<file path="src/rtl/fft_share_sched.sv">
// rtl/fft_share_sched.sv - round-robin frame scheduler sharing one IFFT/FFT core between two sources
//
// Purpose: grants whole N-sample frames to requester 0 or 1 in round-robin
// order and muxes the granted stream onto the core input. It also tracks
// frames in flight and tags every core output sample with its requester id.
//
// Ports:
//   clk, rst_n                       clock, synchronous active-low reset
//   req0/req1                        frame ready, held until the matching grant rises
//   grant0/grant1                    requester owns the core input for this frame
//   in_valid0/1, x_real0/1, x_img0/1 requester sample streams
//   core_in_valid, core_x_real/img   muxed stream to the core
//   core_out_valid                   core output strobe
//   out_valid, out_id, out_last      tagged output strobe, requester id, last sample of frame
//   busy                             a frame is granted or still in flight
//   err                              sticky: core output seen with nothing in flight
module fft_share_sched #(
    parameter int N       = 256,
    parameter int MAX_OUT = 2,
    parameter int DW      = 16
) (
    input  logic                 clk,
    input  logic                 rst_n,
    input  logic                 req0,
    input  logic                 req1,
    output logic                 grant0,
    output logic                 grant1,
    input  logic                 in_valid0,
    input  logic                 in_valid1,
    input  logic signed [DW-1:0] x_real0,
    input  logic signed [DW-1:0] x_img0,
    input  logic signed [DW-1:0] x_real1,
    input  logic signed [DW-1:0] x_img1,
    output logic                 core_in_valid,
    output logic signed [DW-1:0] core_x_real,
    output logic signed [DW-1:0] core_x_img,
    input  logic                 core_out_valid,
    output logic                 out_valid,
    output logic                 out_id,
    output logic                 out_last,
    output logic                 busy,
    output logic                 err
);
    localparam int CW = $clog2(N);

    typedef enum logic {IDLE, STREAM} state_t;

    state_t          state_q, state_d;
    logic            gnt_id_q, gnt_id_d;
    logic            rr_last_q, rr_last_d;
    logic [CW-1:0]   in_cnt_q, in_cnt_d;
    logic [CW-1:0]   out_cnt_q, out_cnt_d;
    logic [2:0]      outstanding_q, outstanding_d;
    logic            tag_q [4];
    logic [1:0]      rd_ptr_q, wr_ptr_q;
    logic            err_q;

    logic            fifo_empty;
    logic            accept;
    logic            pop;
    logic            slot_free;
    logic            winner;
    logic            do_grant;

    function automatic logic [1:0] next_ptr(input logic [1:0] p);
        return (p == 2'(MAX_OUT - 1)) ? 2'd0 : p + 2'd1;
    endfunction

    // The tag FIFO occupancy equals outstanding, so no separate count is kept.
    assign fifo_empty = (outstanding_q == 3'd0);
    assign accept     = (state_q == STREAM) && (gnt_id_q ? in_valid1 : in_valid0);
    assign out_last   = core_out_valid && (out_cnt_q == CW'(N - 1));
    assign pop        = out_last && !fifo_empty;
    // A slot freed by an out_last this cycle can be reused at the same edge,
    // so a throttled grant appears the cycle right after that out_last.
    assign slot_free  = (outstanding_q < 3'(MAX_OUT)) || pop;
    assign winner     = (req0 && req1) ? ~rr_last_q : req1;
    assign do_grant   = (state_q == IDLE) && (req0 || req1) && slot_free;

    always_comb begin
        state_d   = state_q;
        gnt_id_d  = gnt_id_q;
        rr_last_d = rr_last_q;
        in_cnt_d  = in_cnt_q;
        case (state_q)
            IDLE: begin
                if (do_grant) begin
                    state_d  = STREAM;
                    gnt_id_d = winner;
                end
            end
            STREAM: begin
                if (accept) begin
                    if (in_cnt_q == CW'(N - 1)) begin
                        in_cnt_d  = '0;
                        rr_last_d = gnt_id_q;
                        state_d   = IDLE;
                    end else begin
                        in_cnt_d = in_cnt_q + 1'b1;
                    end
                end
            end
            default: state_d = IDLE;
        endcase
    end

    always_comb begin
        outstanding_d = outstanding_q;
        if (do_grant && !pop) begin
            outstanding_d = outstanding_q + 3'd1;
        end else if (pop && !do_grant) begin
            outstanding_d = outstanding_q - 3'd1;
        end
        out_cnt_d = core_out_valid ? out_cnt_q + 1'b1 : out_cnt_q;
    end

    always_ff @(posedge clk) begin
        if (!rst_n) begin
            state_q       <= IDLE;
            gnt_id_q      <= 1'b0;
            rr_last_q     <= 1'b1;
            in_cnt_q      <= '0;
            out_cnt_q     <= '0;
            outstanding_q <= 3'd0;
            rd_ptr_q      <= 2'd0;
            wr_ptr_q      <= 2'd0;
            err_q         <= 1'b0;
            for (int i = 0; i < 4; i++) begin
                tag_q[i] <= 1'b0;
            end
        end else begin
            state_q       <= state_d;
            gnt_id_q      <= gnt_id_d;
            rr_last_q     <= rr_last_d;
            in_cnt_q      <= in_cnt_d;
            out_cnt_q     <= out_cnt_d;
            outstanding_q <= outstanding_d;
            if (do_grant) begin
                tag_q[wr_ptr_q] <= winner;
                wr_ptr_q        <= next_ptr(wr_ptr_q);
            end
            if (pop) begin
                rd_ptr_q <= next_ptr(rd_ptr_q);
            end
            if (core_out_valid && fifo_empty) begin
                err_q <= 1'b1;
            end
        end
    end

    assign grant0        = (state_q == STREAM) && !gnt_id_q;
    assign grant1        = (state_q == STREAM) && gnt_id_q;
    assign core_in_valid = accept;
    assign core_x_real   = (state_q == STREAM) ? (gnt_id_q ? x_real1 : x_real0) : '0;
    assign core_x_img    = (state_q == STREAM) ? (gnt_id_q ? x_img1 : x_img0) : '0;
    assign out_valid     = core_out_valid;
    assign out_id        = fifo_empty ? 1'b0 : tag_q[rd_ptr_q];
    assign busy          = (state_q != IDLE) || !fifo_empty;
    assign err           = err_q;
endmodule

</file>
<file path="config.mk">
export PLATFORM = ihp-sg13g2
export DESIGN_NAME = fft_share_sched
export DESIGN_NICKNAME = d
export VERILOG_FILES = /design/src/rtl/fft_share_sched.sv
export SDC_FILE = /design/constraint.sdc
export NUM_CORES = 1
export LEC_CHECK = 0
export BUFFER_PORTS_ARGS = -buffer_cell sg13g2_buf_2
export CORE_MARGIN = 20
export CORE_UTILIZATION = 44
export DETAILED_ROUTE_END_ITERATION = 10
export PLACE_DENSITY_LB_ADDON = 0.1
export SLEW_MARGIN = 40
export SYNTH_ARGS = -nofsm -noshare
export SYNTH_HDL_FRONTEND = slang
export SYNTH_SLANG_ARGS = --single-unit
</file>
<file path="constraint.sdc">
create_clock -name clk -period 1 [get_ports clk]
set_input_delay 0.05 -clock clk [delete_from_list [all_inputs] [get_ports clk]]
set_output_delay 0.05 -clock clk [all_outputs]
set_load 0.005 [all_outputs]
</file>
-- Word level (Yosys, flattened, before mapping)
Memory sizes are Yosys's and may differ from the RTL's. A register that Yosys moved wholly into a read port is not among the register bits.
Cells that the tools add are included.
- flip-flop bits (word level): 27
- RAM bits: 4
- bits of input ports: 71
- output and inout port bits: 40
- logic and storage cells: 71
- memories: 1
- memories (name ; depth ; bits a word ; rd ports ; clocked after memory_dff ; write ports ; line ; text):
    tag_q ; 4 ; 1 ; 1 ; 1 ; 4 ; 54 ; logic tag_q [4];
- $add $sub $neg: 6
- $lt $le $gt $ge: 1
- equal/unequal tests: 4
- multiplexer cells: 24
- bitwise logic cells: 2
- reduce and logical (&&, ||, !) cells: 24
- operator list (operator ; count):
    $mux W16 ; 4
    $add A8 B1 Y8 const B ; 2
    $eq A8 B8 Y1 const B ; 2
    $logic_and A1 B1 Y1 ; 11
    $mux W1 ; 11
    $mux W2 ; 5
    $mux W8 ; 1
    $mux W3 ; 2
    $add A2 B1 Y2 const B ; 2
    $eq A2 B1 Y1 const B ; 2
    $logic_not A1 Y1 ; 4
    $reduce_and A2 Y1 ; 2
    $add A3 B1 Y3 const B ; 1
    $logic_not A3 Y1 ; 1
    $logic_or A1 B1 Y1 ; 3
    $lt A3 B2 Y1 const B ; 1
    $reduce_and A3 Y1 ; 1
    $sub A3 B1 Y3 const B ; 1
    $not A1 Y1 ; 2
    $pmux W1 S2 ; 1
    $reduce_bool A2 Y1 ; 1
    $reduce_or A1 Y1 ; 1

-- Depth between registers and ports, before layout
Gate-level depths: netlist of run 1.
- depth after elaboration: 10
- depth in mapped cells: 7
- gate-level depth less buffers: 5

-- Least setup slack after synthesis of run 1
Ideal clock, no wire load.
- path type: reg2reg
- start point: reg out_cnt_q[0]
- end point: mem tag_q[3]
- library setup time: 0.128 ns
- data arrival time: 0.969 ns
- required time: 0.872 ns
- setup slack: -0.097 ns
- cell stages (with the launch flop): 7
- path buffers: 1
- period minus slack after synthesis: 1.097 ns
- path through: dfrbpq_1 -> nand4_1 -> nor3_2 -> o21ai_1 -> buf_4 -> nand2b_2 -> o21ai_1
- RTL lines (what ; line ; text):
    from (decl) ; 52 ; logic [CW-1:0] out_cnt_q, out_cnt_d;
    from (signal assigned) ; 136 ; out_cnt_q <= out_cnt_d;
    to (decl) ; 54 ;

==> results of run 1 <==
-- stage by stage --
| step | util | setup TNS [ps] | hold WS, ps | area [sq um] |
|---|---|---|---|---|
| after floorplan | - | -122 | 153 | 4090 |
| after global placement | 0.619 | 0 | 260 | 5230 |
| after detailed placement | 0.619 | -6.92 | 252 | 5230 |
| after CTS | 0.651 | -46.3 | 21.7 | 5500 |
| after global routing | 0.695 | -2030 | -0.332 | 5880 |
| final | 0.695 | -383 | 13.3 | 5880 |
-- layer usage --
layer	wire [um]	part of all wire	GRT usage	up-vias
Metal4	94	0.0097	0	0
Metal5	0	0	0	-
Metal2	5690	0.59	0.187	894
Metal1	-	-	-	1155
Metal3	3890	0.40	0.104	31
-- path summary, 6_finish.rpt --
check                           end  slack [ps]  cells past startpoint
max                tag_q[2]$_DFF_P_         -50                      6
min reg2reg               flip-flop         290                      2
min          rr_last_q$_SDFFE_PN1P_          10                      2
max reg2reg        tag_q[2]$_DFF_P_         -50                      6
-- cells by family after synthesis --
kind of cell | count (synthesis)
AND/OR/NAND/NOR | 113
multiplexers | 34
flip-flops | 33
AO/OA/AOI/OAI | 23
XOR/XNOR | 18
buffers and inverters | 16
other | 1
-- flip-flops by register name (all words and copies together) (netlist names), named ones only --
register and cells:
wr_ptr_q 2, outstanding_q 3, tag_q 4, state_q 1, rr_last_q 1, rd_ptr_q 2
out_cnt_q 8, gnt_id_q 1, in_cnt_q 8, err 1
-- layout by cell type (no fill, tap or decap), drive strengths merged, types with 9 or more instances in the layout --
master / synthesis / final
buf: 14 / 163
and2: 41 / 41
mux2: 33 / 33
tiehi: 1 / 33
dfrbpq: 33 / 33
nor2: 26 / 26
nand2: 17 / 17
o21ai: 14 / 14
xor2: 12 / 12
inv: 2 / 9
-- final cells by class --
| cell class | instances | area [sq um] | share of cell area |
|---|---|---|---|
| inverters | 2 | 12.7 | 0.00216 |
| repair buffers | 154 | 1660 | 0.283 |
| multi-input cells | 188 | 2170 | 0.369 |
| clock inverters | 7 | 38.1 | 0.00649 |
| clock buffers | 9 | 131 | 0.0222 |
| flip-flops and latches | 33 | 1630 | 0.277 |
| tie cells | 33 | 240 | 0.0408 |
-- power breakdown --
group	internal (mW)	switching, mW	total [mW]
clock	0.350	0.331	0.681
sequential	1.85	0.0352	1.88
combinational	0.420	0.272	0.693
total	2.62	0.639	3.25
-- repair_timing --
| item | in CTS | in global routing |
|---|---|---|
| endpoints found under the setup margin | 39 | 53 |
| pin swaps | 0 | 23 |
| resized for setup | 26 | 36 |
| setup buffers | 1 | 9 |
==> impl_metrics.env, run 1 <==
export IMPL_io_buffers=110
export IMPL_synth_ff_type="dfrbpq_1"
export IMPL_yosys_area_share_simple=0.255
export IMPL_slew_headroom=0.940
export IMPL_place_inst=401
export IMPL_worstPathCellList="nand4_1 -> nor3_2 -> o21ai_1 -> buf_4 -> o21ai_1 -> o21ai_1"
export IMPL_clock_latency_ps=220
export IMPL_nNetsFinal=492
export IMPL_ant_nets=0
export IMPL_fillCellCount=416
export IMPL_grt_overflow_total=0
export IMPL_leakage_nw=205
export IMPL_powerDensity_mw_per_mm2=554
export IMPL_root_buffer="buf_4"
export IMPL_cts_tree="built"
export IMPL_cp_common_cell="o21ai_1"
export IMPL_dp_hpwl_um=7780
export IMPL_max_stage_delay_ps=190
export IMPL_violations="setup timing"
export IMPL_min_from="rst_n"
export IMPL_grt_pass1_wl_um=13600
export IMPL_antenna_cells=0
export IMPL_ys_seq_area_frac=0.420
export IMPL_yosys_cell_count_top_type="and2_1"
export IMPL_synthesis_instances=238
export IMPL_synth_comb_area_leader="simple AND/OR/NAND/NOR gates"
export IMPL_start_util=0.455
export IMPL_clock_path_buffers=2
export IMPL_core_area_sq_mm=0.00845
export IMPL_clock_sinks=33
export IMPL_startpoint="out_cnt_q[2]$_SDFFE_PN0P_"
export IMPL_wl_per_cell_um=22.7
export IMPL_status="finished with violations"
export IMPL_hold_buffers=0
export IMPL_reg2reg_from="out_cnt_q[2]$_SDFFE_PN0P_"
export IMPL_crit_slowest_cell="dfrbpq_2"
export IMPL_ys_warnings_count=1
export IMPL_min_period_ps=1050
export IMPL_grt_setup_unrepaired="true"
export IMPL_syn2layout_area_growth_pct=52.8
export IMPL_first_global_vias=2082
export IMPL_synth_compound_area_frac=0.0552
export IMPL_synth_distinct_cells=27
export IMPL_synth_mux_area_frac=0.166
export IMPL_p_total_mw=3.25
export IMPL_cts_max_level=3
export IMPL_worstSetupPathType="reg2reg"
export IMPL_boundaryPins=111
export IMPL_routed_wirelength_um=9680
export IMPL_synth_commonest_cells="and2_1, dfrbpq_1, mux2_1"
export IMPL_max_cap_violations=0
export IMPL_cp_start_kind="flip-flop"
export IMPL_synth_xor_area_share=0.0680
export IMPL_drt_first_pass_iters=4
export IMPL_cp_arrival_ps=1160
export IMPL_maxSlewViolCount=0
export IMPL_n_tap_cell=0
export IMPL_synth_top_area_share=0.420
export IMPL_die_area_sq_mm=0.0178
export IMPL_fin_worst_skew_ps=3.09
export IMPL_tightest_slew_ps=151
export IMPL_die_h_um=133
export IMPL_drv_fanout=0
export IMPL_gp_congestion=0.625
export IMPL_hold_path_class="in2reg"
export IMPL_fmax_ghz=0.951
export IMPL_critPathBufInv=1
export IMPL_syn_area_per_cell_sq_um=16.2
export IMPL_drc=0
export IMPL_setup_viol=15
export IMPL_dp_slack_ps=-5.10
export IMPL_drive_gt1_frac=0.380
export IMPL_fin_ws_ps=-51.3
export IMPL_post_route_period_util=1.05
export IMPL_path_clk_slew_ps=40
export IMPL_critPathTopFamily="simple AND/OR/NAND/NOR gates"
export IMPL_synth_area_leaders="dfrbpq_1, mux2_1, and2_1"
export IMPL_cts_buffers=9
export IMPL_first_iter_violations=89
export IMPL_required_ps=1110
export IMPL_grt_max_degree=9
export IMPL_antenna_found_initial=0
export IMPL_synth_seq_cells=33
export IMPL_rows=24
export IMPL_final_cells=426
export IMPL_grtUsageTotal=0.0700
export IMPL_ir_worst_vdd_uv=8220
export IMPL_fp_dieW_um=133
export IMPL_vias=2080
export IMPL_end_kind="flip-flop"
export IMPL_hold_violations=0
export IMPL_synth_top_area_cell="dfrbpq_1"
export IMPL_critPathMaxFanout=8
export IMPL_routed_via_density=4.88
export IMPL_syn_area_sq_mm=0.00384
Power figures use the tool's default switching activity.
==> run 2: changes to the inputs <==
--- a/config.mk
+++ b/config.mk
@@ -5,9 +5,11 @@
 export SDC_FILE = /design/constraint.sdc
 export NUM_CORES = 1
 export LEC_CHECK = 0
+export ABC_AREA = 1
 export BUFFER_PORTS_ARGS = -buffer_cell sg13g2_buf_2
 export CORE_MARGIN = 20
-export CORE_UTILIZATION = 44
+export CORE_UTILIZATION = 43
+export CTS_BUF_LIST = sg13g2_buf_16
 export DETAILED_ROUTE_END_ITERATION = 10
 export PLACE_DENSITY_LB_ADDON = 0.1
 export SLEW_MARGIN = 40
==> run 2 against run 1 <==
  * The flow still finishes with violations (setup timing)
  * Global-route usage is 1.1 points higher
  * Setup slack worse by 180 ps
  * Clock power rose to 2.7 times the previous value
  * Power grew 75%
  * Count of clock-buffer cells in the layout unchanged
  * Synthesized area shrank 5.2%
  * Largest power group unchanged
==> impl_metrics.env, run 2 <==
export IMPL_status="finished with violations"
export IMPL_violations="setup timing"
export IMPL_start_util=0.457
export IMPL_end_kind="flip-flop"
export IMPL_pwr_share_clk=0.319
export IMPL_drc=0
export IMPL_cts_max_level=3
export IMPL_reg2reg_from="out_cnt_q[2]$_SDFFE_PN0P_"
export IMPL_path_clk_slew_ps=20
export IMPL_worstSetupPathType="reg2reg"
export IMPL_cts_buffers=9
export IMPL_holdPathStages=2
export IMPL_drv_fanout=0
export IMPL_drt_first_pass_iters=4
export IMPL_syn_area_sq_mm=0.00365
export IMPL_clock_sinks=33
export IMPL_die_area_sq_mm=0.0174
export IMPL_final_cells=509
export IMPL_gp_congestion=0.617
export IMPL_clock_latency_ps=160
export IMPL_regArea_sq_mm=0.00163
export IMPL_grt_setup_unrepaired="true"
export IMPL_tightest_slew_ps=202
export IMPL_mostFrequentLayoutCells="buf_2, inv_1, nand2_2, buf_1, o21ai_1"
export IMPL_synth_top_area_share=0.444
export IMPL_synth_area_leaders="dfrbpq_1, nand2_1, o21ai_1"
export IMPL_hold_violations=0
export IMPL_r2r_end="tag_q[2]$_DFF_P_"
export IMPL_grt_pass1_wl_um=15800
export IMPL_root_buffer="buf_16"
export IMPL_grt_overflow_total=0
export IMPL_boundaryPins=111
export IMPL_first_global_vias=2457
export IMPL_place_inst=468
export IMPL_yosys_cell_count_top_type="inv_1"
export IMPL_seq_power_share=0.355
export IMPL_fin_ws_ps=-234
export IMPL_mostFrequentLayoutCell="buf_2"
export IMPL_io_buffers=110
export IMPL_routed_top_layer="Metal5"
export IMPL_cp_start_kind="flip-flop"
export IMPL_vias=2569
export IMPL_grt_max_degree=9
export IMPL_antenna_cells=0
export IMPL_p_sw_frac=0.246
export IMPL_rows=23
export IMPL_wl_per_cell_um=22.5
export IMPL_drive_gt1_frac=0.444
export IMPL_slew_headroom=0.919
export IMPL_syn_area_per_cell_sq_um=12.4
export IMPL_ys_warnings_count=1
export IMPL_cp_arrival_ps=1270
export IMPL_min_period_ps=1230
export IMPL_syn2layout_area_growth_pct=73.9
export IMPL_internal_power_mw=4.28
export IMPL_synth_commonest_cells="inv_1, nand2_1, o21ai_1"
export IMPL_critPathMaxFanout=4
export IMPL_synth_distinct_cells=20
export IMPL_fp_dieW_um=132
export IMPL_maxSlewViolCount=0
export IMPL_ir_worst_vdd_uv=5970
export IMPL_clock_path_buffers=2
export IMPL_max_cap_violations=0
export IMPL_ys_seq_area_frac=0.444
export IMPL_grtUsageTotal=0.0812
export IMPL_core_area_sq_mm=0.00797
export IMPL_combPwrFrac=0.326
export IMPL_switchingPower_mw=1.40
export IMPL_dr_wl_metal3_um=5530
export IMPL_dp_hpwl_um=7880
export IMPL_first_iter_violations=120
export IMPL_setup_viol=52
export IMPL_cts_tree="built"
export IMPL_p_total_mw=5.68
export IMPL_wl_metal4_um=372
export IMPL_n_tap_cell=0
export IMPL_synth_top_area_cell="dfrbpq_1"
export IMPL_post_route_period_util=1.23
export IMPL_required_ps=1040
export IMPL_routed_wirelength_um=11500
export IMPL_r2r_slack_ps=-230
export IMPL_min_from="rst_n"
export IMPL_synth_seq_cells=33
export IMPL_ff2ff_path_depth=11
export IMPL_ant_nets=0
export IMPL_reg_largest_list="in_cnt_q: 8 flops, out_cnt_q: 8 flops, tag_q: 4 flops"
export IMPL_fillCellCount=337
export IMPL_worstHoldEndpoint="rr_last_q$_SDFFE_PN1P_"
export IMPL_nNetsFinal=575
export IMPL_synthesis_instances=294
export IMPL_hold_path_class="in2reg"
export IMPL_fmax_ghz=0.811
export IMPL_synth_ff_type="dfrbpq_1"
export IMPL_powerDensity_mw_per_mm2=897
export IMPL_routed_via_density=5.05
export IMPL_metal2Wirelength_um=5540
export IMPL_leakage_nw=159
export IMPL_antenna_found_initial=0
export IMPL_hold_buffers=0
export IMPL_multiInputGateArea_sq_mm=0.00185
export IMPL_fin_worst_skew_ps=2.06
export IMPL_die_h_um=132
## run 2: cell types whose count changed in the layout (fill, tap and decap cells not counted), sizes merged, moves of 6 or more
| cell | change |
|---|---|
| inv | +62 |
| o21ai | +26 |
| nand2 | +41 |
| nand3 | +9 |
| nor3 | +16 |
| xor2 | -12 |
| xnor2 | -6 |
| mux2 | -33 |
| buf | +23 |
| and2 | -39 |
## run 2: routing by layer
layer / track usage / vias up
Metal1: - / 1325
Metal2: 0.189 / 1173
Metal3: 0.141 / 69
Metal4: 0 / 2
Metal5: 0 / -
## run 2: area by class of cell
cell class / count / area share
Clock inverter: 7 / 0.00601
Sequential cell: 33 / 0.256
Clock buffer: 9 / 0.0644
Tie cell: 33 / 0.0378
Timing Repair Buffer: 177 / 0.286
Inverter: 64 / 0.0564
Multi-Input combinational cell: 186 / 0.293
## run 2: critical path, cell delays in order, from the launching register on
cell and delay (ps):
dfrbpq_2 200, inv_2 40, nor3_2 110, nand3_1 130
nor2b_2 100, nand2_2 80, nand2_2 40, nand2_2 50
nor2_2 80, nand3_1 120, nand2b_1 110, nand2_1 50
## run 2: power by group through the flow
stage | Combinational (mW) | Clock (mW) | Sequential (mW)
floorplan | 0.554 | 0 | 2.02
global placement | 1.10 | 0 | 2.03
detailed placement | 1.12 | 0 | 2.03
CTS | 1.44 | 1.84 | 2.02
global route | 1.98 | 1.90 | 2.03
finish | 1.85 | 1.81 | 2.02
## run 2: logic make-up (layout without fill, tap and decap cells)
kind of cell,Yosys count,after routing,share of synthesized area
other cells,1,33,0.00199
compound gates,50,50,0.124
flops,33,33,0.444
simple gates,136,136,0.314
buf+inv,74,257,0.116
## run 2: worst max-delay path by stage
stage                                         start                            end  slack, ps
after floorplan           out_cnt_q[1]$_SDFFE_PN0P_               tag_q[1]$_DFF_P_       -180
after global placement    out_cnt_q[1]$_SDFFE_PN0P_  outstanding_q[1]$_SDFFE_PN0P_       -120
after detailed placement  out_cnt_q[1]$_SDFFE_PN0P_  outstanding_q[1]$_SDFFE_PN0P_       -200
after CTS                 out_cnt_q[1]$_SDFFE_PN0P_  outstanding_q[1]$_SDFFE_PN0P_       -190
after global routing      out_cnt_q[0]$_SDFFE_PN0P_               tag_q[2]$_DFF_P_       -340
final                     out_cnt_q[2]$_SDFFE_PN0P_               tag_q[2]$_DFF_P_       -230
## run 2: per-stage QoR
stage / setup WS (ps) / hold slack, ps / cell area (sq um) / TNS [ps] / utilization
finish: -234 / 97.9 / 6340 / -5360 / 0.795
global route: -342 / 102 / 6340 / -9670 / 0.795
floorplan: -178 / 153 / 3900 / -1840 / -
detailed placement: -202 / 257 / 5130 / -2760 / 0.644
CTS: -191 / 86.3 / 6050 / -3900 / 0.759
global placement: -123 / 251 / 5130 / -1850 / 0.644
## run 2: repair_timing
| item | CTS | global route |
|---|---|---|
| pin swaps | 12 | 17 |
| setup buffers | 28 | 16 |
| resized for setup | 53 | 56 |
| setup endpoints to repair | 55 | 61 |
| cloned | 0 | 0 |
